`src/rtl/led_blink_sched_pkg.sv`:
```
// Shared types and width helpers for the LED blink scheduler.
package led_blink_sched_pkg;

  typedef enum logic [1:0] {IDLE, ON, OFF, GAP} state_t;

  // Bits needed to hold a countdown that starts at max(on, off, gap) - 1.
  function automatic int timer_w(input int on_c, input int off_c, input int gap_c);
    int m;
    m = on_c;
    if (off_c > m) m = off_c;
    if (gap_c > m) m = gap_c;
    return (m < 2) ? 1 : $clog2(m);
  endfunction

  function automatic int blink_w(input int n_req);
    return $clog2(n_req + 1);
  endfunction

endpackage

```
`src/rtl/sw_debounce.sv`:
```
// 2-flop synchronizer plus counting debouncer for one raw switch.
module sw_debounce #(
  parameter int DB_LEN = 19
) (
  input  logic clk,
  input  logic rst,
  input  logic sw,
  output logic db
);

  localparam int CW = $clog2(DB_LEN + 1);

  logic [1:0]    sync;
  logic [CW-1:0] cnt;

  always_ff @(posedge clk) begin
    if (rst) begin
      sync <= '0;
      cnt  <= '0;
      db   <= 1'b0;
    end else begin
      sync <= {sync[0], sw};
      // Any cycle agreeing with the stable level restarts the run.
      if (sync[1] == db) begin
        cnt <= '0;
      end else if (cnt == CW'(DB_LEN - 1)) begin
        db  <= sync[1];
        cnt <= '0;
      end else begin
        cnt <= cnt + CW'(1);
      end
    end
  end

endmodule

```
`src/rtl/led_blink_sched.sv`:
```
// Round-robin scheduler: requester w blinks the shared LED w+1 times, then a dark gap.
module led_blink_sched
  import led_blink_sched_pkg::*;
#(
  parameter int N_REQ   = 4,
  parameter int DB_LEN  = 19,
  parameter int ON_CYC  = 12500000,
  parameter int OFF_CYC = 12500000,
  parameter int GAP_CYC = 25000000
) (
  input  logic                       clk,
  input  logic                       rst,
  input  logic [N_REQ-1:0]           sw,
  output logic                       ld,
  output logic                       busy,
  output logic [$clog2(N_REQ)-1:0]   grant_id,
  output logic [N_REQ-1:0]           pend
);

  localparam int GW = $clog2(N_REQ);
  localparam int TW = timer_w(ON_CYC, OFF_CYC, GAP_CYC);
  localparam int BW = blink_w(N_REQ);

  logic [N_REQ-1:0] db, db_q, rise, pend_clr;

  genvar g;
  generate
    for (g = 0; g < N_REQ; g++) begin : g_db
      sw_debounce #(.DB_LEN(DB_LEN)) u_db (
        .clk (clk),
        .rst (rst),
        .sw  (sw[g]),
        .db  (db[g])
      );
    end
  endgenerate

  assign rise = db & ~db_q;

  state_t          state, state_n;
  logic [TW-1:0]   timer, timer_n;
  logic [BW-1:0]   blink_left, blink_n;
  logic [GW-1:0]   grant_n, winner, cand;
  logic            found, ld_n;

  // Round-robin search starting just above the last grant.
  always_comb begin
    winner = grant_id;
    found  = 1'b0;
    cand   = '0;
    for (int k = 1; k <= N_REQ; k++) begin
      cand = GW'((int'(grant_id) + k) % N_REQ);
      if (!found && pend[cand]) begin
        found  = 1'b1;
        winner = cand;
      end
    end
  end

  always_comb begin
    state_n  = state;
    timer_n  = timer;
    blink_n  = blink_left;
    grant_n  = grant_id;
    pend_clr = '0;
    case (state)
      IDLE: if (found) begin
        grant_n          = winner;
        pend_clr[winner] = 1'b1;
        blink_n          = BW'(winner) + BW'(1);
        timer_n          = TW'(ON_CYC - 1);
        state_n          = ON;
      end
      ON: if (timer == '0) begin
        timer_n = TW'(OFF_CYC - 1);
        blink_n = blink_left - BW'(1);
        state_n = OFF;
      end else begin
        timer_n = timer - TW'(1);
      end
      OFF: if (timer == '0) begin
        if (blink_left != '0) begin
          timer_n = TW'(ON_CYC - 1);
          state_n = ON;
        end else begin
          timer_n = TW'(GAP_CYC - 1);
          state_n = GAP;
        end
      end else begin
        timer_n = timer - TW'(1);
      end
      GAP: if (timer == '0) begin
        state_n = IDLE;
      end else begin
        timer_n = timer - TW'(1);
      end
      default: state_n = IDLE;
    endcase
    ld_n = (state_n == ON);
  end

  always_ff @(posedge clk) begin
    if (rst) begin
      state      <= IDLE;
      timer      <= '0;
      blink_left <= '0;
      ld         <= 1'b0;
      grant_id   <= GW'(N_REQ - 1);
      pend       <= '0;
      db_q       <= '0;
    end else begin
      state      <= state_n;
      timer      <= timer_n;
      blink_left <= blink_n;
      ld         <= ld_n;
      grant_id   <= grant_n;
      db_q       <= db;
      // A new rise wins over the grant's clear so the request is not lost.
      pend       <= (pend & ~pend_clr) | rise;
    end
  end

  assign busy = (state != IDLE);

endmodule
```
`config.mk`:
```
export PLATFORM = asap7
export DESIGN_NAME = led_blink_sched
export DESIGN_NICKNAME = d
export VERILOG_FILES = /design/src/rtl/led_blink_sched_pkg.sv /design/src/rtl/sw_debounce.sv /design/src/rtl/led_blink_sched.sv
export SDC_FILE = /design/constraint.sdc
export NUM_CORES = 1
export LEC_CHECK = 0
export BUFFER_PORTS_ARGS = -buffer_cell BUFx4_ASAP7_75t_R
export CORE_ASPECT_RATIO = 1.5
export CORE_MARGIN = 0.75
export CORE_UTILIZATION = 55
export CORNER = TC
export DETAILED_ROUTE_END_ITERATION = 12
export MAX_ROUTING_LAYER = M5
export PLACE_DENSITY = 0.74
export SLEW_MARGIN = 10
export SYNTH_ARGS = -nofsm -noshare
export SYNTH_HDL_FRONTEND = slang
export SYNTH_HIERARCHICAL = 1
export SYNTH_MINIMUM_KEEP_SIZE = 0
export SYNTH_SLANG_ARGS = --single-unit
```
`constraint.sdc`:
```
# times in ps, capacitances in fF
create_clock -name clk -period 370 [get_ports clk]
set_clock_uncertainty 15 [all_clocks]
set_input_delay 18.5 -clock clk [delete_from_list [all_inputs] [get_ports clk]]
set_output_delay 18.5 -clock clk [all_outputs]
set_load 1 [all_outputs]
```
==> results of run 1 <==
[power by group through the flow]
stage	clock (µW)	sequential (µW)	combinational (µW)
3_5_place_dp	0	266	205
2_1_floorplan	0	265	189
4_1_cts	181	256	209
5_1_grt	189	257	218
6_report	180	256	210
3_3_place_gp	0	266	204
[worst max-delay path, stage by stage, from the launching register on]
cell and delay [ps]:
DFFHQNx1 72, AND5x2 50, AND5x2 52, AND4x1 50, BUFx3 31, AOI21x1 21, AO221x1 36, AND3x1 17
[per-layer routing]
| layer | vias up | GRT usage (%) |
|---|---|---|
| M4 | 23 | 2.19 |
| M1 | 1510 | - |
| M5 | 0 | 2.81 |
| M2 | 2050 | 18.6 |
| M7 | - | - |
| M3 | 157 | 19.9 |
| M6 | 0 | - |
[area by class of cell]
type,instances,share of cell area (%)
repair buffers,41,5.64
multi-input cells,280,50.3
well taps,90,4.16
inverters,36,2.59
clock buffers,12,2.59
flip-flops and latches,73,33.8
clock inverters,4,0.902
[flip-flops by register name, summed over array words and instances, names as in the netlist]
signal	flops
g_db.u_db/db	4
timer	25
db_q	4
blink_left	3
grant_id	2
g_db.u_db/cnt	20
ld	1
state	2
pend	4
g_db.u_db/sync	8
[through the flow]
| stage | instances | instance area [µm²] | util (%) | setup WS, ps | total power [µW] |
|---|---|---|---|---|---|
| global placement | 505 | 59.7 | 59.5 | 27.4 | 470 |
| global route | 536 | 63.0 | 62.8 | 10.5 | 663 |
| floorplan | 407 | 56.6 | - | 14.4 | 453 |
| finish | 536 | 63.0 | 62.8 | 18.1 | 646 |
| CTS | 536 | 63.0 | 62.8 | 19.9 | 646 |
| detailed placement | 505 | 59.7 | 59.5 | 24.7 | 471 |
[how the worst max path moves through the flow]
stage	from	slack, ps	endpoint
floorplan	timer[0]	14	timer[12]
global placement	timer[1]	27	blink_left[2]
detailed placement	timer[1]	25	blink_left[2]
CTS	timer[1]	20	blink_left[2]
global route	timer[1]	10	blink_left[2]
finish	timer[1]	18	blink_left[2]
[placed cells by master, fill, tap and decap left out, drive strengths merged, types with 7 or more instances in the layout]
master  instances
BUF            53
OA21           15
AOI21          21
AND4           17
AOI211          7
XNOR2          11
AND2           35
XOR2           16
OR3            13
AND3           28
OAI21          14
DFFHQN         73
NOR2           15
NAND2          21
AND5           13
AO21           11
INV            39
[cells by family after synthesis]
logic type,Yosys count
adder cells (fa/ha/maj),1
buffers and inverters,54
XOR/XNOR,27
AO/OA/AOI/OAI,89
flip-flops,73
AND/OR/NAND/NOR,163
[repair_timing]
| action | in CTS | in global routing |
|---|---|---|
| resized for setup | 0 | 0 |
| hold buffers | 15 | 0 |
| endpoints found under the hold margin | 15 | 0 |
| setup endpoints to repair | 0 | 0 |
==> out/results.tsv, run 1 <==
stage	metric	value	unit
synth	synthAdderAreaFrac	0.232	%
clock_tree	cts.sinks	73	
critical_path	cp_max_fo	7	
routing	antenna_left	0	
critical_path	worstSetupPathType	flip-flop to flip-flop	
synth	synth.most_common_cell	DFFHQNx1	
routing	drc_errors	0	
floorplan	die_w	9.78	µm
routing	avgViaCountPerCell	6.98	
power_and_ir_drop	intPower	438	µW
timing	finalHoldViolations	0	
clock_tree	cts_buffer_depth	2	
timing	hold_slack	11.9	ps
synth	synth_area	56.6	µm²
min_path	min_to	timer[17]	
synth	synth_fp_nets	413	
routing	drt-m2-wl	359	µm
synth	ys_ff_latch	73	
timing	fin_tns_setup	0	ps
power_and_ir_drop	power.share.clock	27.9	%
power_and_ir_drop	irDropWorstVdd	3.19	mV
grt	grt_max_degree	26	
timing	finalCriticalPeriod	352	ps
routing	top_layer_used	M5	
routing	wl_m3	517	µm
synth	synth_cell_type_count	36	
floorplan	core	100	µm²
clock_tree	post-cts-setup-buffer-count	0	
clock_tree	cts_tree	built	
synth	synthSimpleGateAreaFrac	29.5	%
clock_tree	cts-buffers-inserted	9	
routing	drtIter0Drc	67	
critical_path	setup.worst_path.end_class	flip-flop	
timing	final.period_utilization	95.1	%
timing	worst_pin_slew	122	ps
timing	fmax	2840	MHz
critical_path	rr_worst_depth	7	
synth	ys_seq_area_share	37.6	%
floorplan	chipHeight	13.9	µm
power_and_ir_drop	swShare	32.3	%
min_path	whs_path_depth	5	
clock_tree	h-tree-depth	3	
critical_path	arrival	397	ps
layout	fin_nets	447	
routing	vias	3740	
place	dpl.hpwl	670	µm
synth	yosys.area.top_type	DFFHQNx1	
critical_path	critPathRequiredTime	415	ps
timing	slew_viol_final	0	
clock_tree	cts.clk_slew.worst_paths	25	ps
synth	synth_top_area_share	37.6	%
critical_path	cp-start-kind	flip-flop	
critical_path	r2r-start	timer[1]	
power_and_ir_drop	p_sw	209	µW
min_path	hp-class	primary input to flip-flop	
floorplan	initial_core_util	56.4	%
place	io_buffers	13	
power_and_ir_drop	p_seq_share	39.6	%
routing	wl_m4	52	µm
place	globalplace.congestion	0.635	
synth	synthArstFlopShare	0	%
critical_path	reg2reg_to	blink_left[2]	
routing	wl	947	µm
grt	grt_pass1_vias	3586	
critical_path	reg2reg_slack	18	ps
synth	synth_compound_area_share	18.7	%
grt	grt_overflow	0	
layout	layout-drive-gt1-share	36.8	%
synth	syn_area_per_cell	0.139	µm²
layout	multi_input_area	31.7	µm²
grt	grt_pass1_wl	1.61	mm
routing	first_pass_iters	4	
power_and_ir_drop	pwr-share-comb	32.5	%
power_and_ir_drop	p_leak	0.0626	µW
floorplan	num_io_pins	14	
layout	n_antenna_cell	0	
job	cap_violations	0	
synth	synth_comb_area_leader	simple AND/OR/NAND/NOR gates	
power_and_ir_drop	power.density	10300	nW/µm²
synth	synth-xor-area-share	7.65	%
floorplan	die-area	136	µm²
layout	seq_area	21.3	µm²
synth	synth.area.top_cells	DFFHQNx1, AND2x2, XOR2x2, AOI21x1, AND3x1	
clock_tree	cts_root_buffer	BUFx4	
timing	rsz0062_at_grt	false	
synth	synth_commonest_cells	DFFHQNx1, INVx1, AND2x2	
status	outcome	complete, no violations	
timing	setup_viol	0	
layout	fill_cells	501	
routing	route.detailed.wl_per_inst	1.77	µm
synth	yosysWarnings	36	
synth	syn_inst	407	
min_path	hp-start	rst	
layout	area_delta_synth_final	11.3	%
grt	grt_usage	11.8	%
timing	slew-limit-headroom	61.8	%
synth	synth-main-ff-cell	DFFHQNx1	
floorplan	fp-row-count	45	
clock_tree	worstSkewPairLatency	65	ps
(Power assumes the default switching activity.)
==> run 2: changes to the inputs <==
--- a/config.mk
+++ b/config.mk
@@ -7,12 +7,12 @@
 export LEC_CHECK = 0
 export BUFFER_PORTS_ARGS = -buffer_cell BUFx4_ASAP7_75t_R
 export CORE_ASPECT_RATIO = 1.5
-export CORE_MARGIN = 0.75
+export CORE_MARGIN = 1
 export CORE_UTILIZATION = 55
 export CORNER = TC
 export DETAILED_ROUTE_END_ITERATION = 12
 export MAX_ROUTING_LAYER = M5
-export PLACE_DENSITY = 0.74
+export PLACE_DENSITY = 0.85
 export SLEW_MARGIN = 10
 export SYNTH_ARGS = -nofsm -noshare
 export SYNTH_HDL_FRONTEND = slang
==> run 2 against run 1 <==
Final cell count grew 0.56%. Count of clock-buffer cells in the layout is 2 higher. Die area grew 8.9%. Largest cell class unchanged. Power shrank 0.80%. Highest routed layer unchanged. Sequential power about the same. Wire length is 1.3% higher. Final area grew 0.14%. Critical endpoint unchanged. Register-to-register slack hardly changed. Critical path depth did not move. Fmax increased by 0.24%. First-iteration DRC count is 4.5% lower. Hold slack better by 0.42 ps.
==> out/results.tsv, run 2 (same netlist as run 1, synthesis figures left out) <==
stage	metric	value	unit
power_and_ir_drop	p_sw	202	µW
floorplan	die-area	148	µm²
clock_tree	h-tree-depth	3	
power_and_ir_drop	irDropWorstVdd	2.92	mV
job	cap_violations	0	
timing	fmax	2850	MHz
clock_tree	cts-buffers-inserted	9	
timing	finalHoldViolations	0	
status	outcome	complete, no violations	
power_and_ir_drop	p_leak	0.0633	µW
critical_path	worstSetupPathType	flip-flop to flip-flop	
floorplan	die_w	10.3	µm
routing	vias	3768	
clock_tree	cts_tree	built	
place	dpl.hpwl	696	µm
place	placed_cells	508	
layout	fin_nets	450	
timing	finalCriticalPeriod	351	ps
grt	grt_usage	10.4	%
layout	n_antenna_cell	0	
layout	utilization	63.3	%
critical_path	crit_top_cell	AND5x2	
critical_path	cp_max_fo	7	
routing	avgViaCountPerCell	6.99	
critical_path	cp-start-kind	flip-flop	
clock_tree	cts.clk_slew.worst_paths	24	ps
timing	worst_pin_slew	119	ps
timing	slew_viol_final	0	
routing	wl	959	µm
place	io_buffers	13	
layout	regMostFlops	timer	
critical_path	critPathMaxStageDelay	72	ps
clock_tree	cts_root_buffer	BUFx4	
timing	setup_viol	0	
power_and_ir_drop	intPower	439	µW
power_and_ir_drop	pwr-share-comb	32.9	%
grt	grt_overflow	0	
clock_tree	cts.sinks	73	
clock_tree	cts_buffer_depth	2	
floorplan	core	99.7	µm²
timing	fin_tns_setup	0	ps
floorplan	num_io_pins	14	
layout	final_common_cell	DFFHQNx1	
layout	largest_register_ffs	25	
routing	drtIter0Drc	64	
power_and_ir_drop	swShare	31.5	%
timing	final.period_utilization	94.9	%
grt	grt_pass1_wl	1.57	mm
place	globalplace.congestion	0.591	
critical_path	path_cells	AND5x2, AND5x2, AND4x1, BUFx3, AOI21x1, AO221x1, AND3x1	
layout	largest_registers	timer x25, g_db.u_db/cnt x20, g_db.u_db/sync x8	
grt	grt_pass1_vias	3587	
floorplan	initial_core_util	56.8	%
timing	rsz0062_at_grt	false	
timing	slew-limit-headroom	62.7	%
timing	hold_slack	12.3	ps
power_and_ir_drop	power.share.clock	27.3	%
floorplan	fp-row-count	45	
layout	fin_cells	539	
grt	grt_max_degree	24	
critical_path	crit_slowest_cell	DFFHQNx1	
power_and_ir_drop	p_seq_share	39.8	%
routing	route.detailed.wl_per_inst	1.78	µm
layout	final_cell_mix	DFFHQNx1, INVx1, AND2x2	
floorplan	chipHeight	14.4	µm
power_and_ir_drop	power.density	10200	nW/µm²
routing	drc_errors	0	
critical_path	cp_top_family	simple AND/OR/NAND/NOR gates	
layout	area_delta_synth_final	11.5	%
clock_tree	worstSkewPairLatency	63	ps
critical_path	critPathRequiredTime	414	ps
critical_path	path_buf_inv	1	
routing	first_pass_iters	3	
routing	antenna_left	0	
min_path	hp-class	primary input to flip-flop	
layout	fill_cells	466	
critical_path	setup.worst_path.end_class	flip-flop	
critical_path	arrival	395	ps
layout	layout-drive-gt1-share	37.2	%
## run 2: stage by stage
stage / setup slack [ps] / power (µW) / cell area, µm²
floorplan: 14.4 / 453 / 56.6
CTS: 20.4 / 642 / 63.1
detailed placement: 22.2 / 471 / 60.1
finish: 18.9 / 641 / 63.1
global route: 10.2 / 657 / 63.1
global placement: 27.9 / 470 / 60.1
## run 2: layer usage
| layer | track usage, % | wire length [µm] | vias up |
|---|---|---|---|
| M4 | 1.89 | 52 | 15 |
| M2 | 15.0 | 338 | 2085 |
| M3 | 19.1 | 550 | 152 |
| M5 | 2.38 | 17 | 0 |
| M6 | - | 0 | 0 |
| M7 | - | 0 | - |
| M1 | - | - | 1516 |
## run 2: path summary, 6_finish.rpt
path	start	endpoint	slack [ps]	cells after the start
worst min-delay path	rst	timer[2]	12	5
worst max-delay path	timer[1]	blink_left[2]	19	7
worst max register to register	timer[1]	blink_left[2]	19	7
worst min register to register	g_db[2].u_db/sync[0]	g_db[2].u_db/sync[1]	33	1
## run 2: worst reg2reg max path: stages (launching register included)
cell and delay, ps:
DFFHQNx1 72, AND5x2 50, AND5x2 52, AND4x1 51, BUFx3 31, AOI21x1 22, AO221x1 37, AND3x1 17
## run 2: layout make-up
| type | instances | area [µm²] | share of cell area (%) |
|---|---|---|---|
| Inverter | 36 | 1.63 | 2.59 |
| Multi-Input combinational cell | 280 | 31.7 | 50.3 |
| Tap cell | 90 | 2.62 | 4.16 |
| Timing Repair Buffer | 44 | 3.88 | 6.14 |
| Sequential cell | 73 | 21.3 | 33.7 |
| Clock buffer | 14 | 1.78 | 2.82 |
| Clock inverter | 2 | 0.190 | 0.300 |
## run 2: what timing repair did
action,4_1_cts,5_1_grt
resized for setup,0,0
hold buffers,15,0
endpoints found under the setup margin,0,0
endpoints found under the hold margin,16,0
setup buffers,0,0
## run 2: power groups by stage
| stage | logic, µW | registers [µW] | clock network (µW) |
|---|---|---|---|
| after CTS | 210 | 255 | 177 |
| after global placement | 205 | 265 | 0 |
| final | 211 | 255 | 175 |
| after global routing | 217 | 256 | 184 |
| after detailed placement | 206 | 265 | 0 |
| after floorplan | 189 | 265 | 0 |
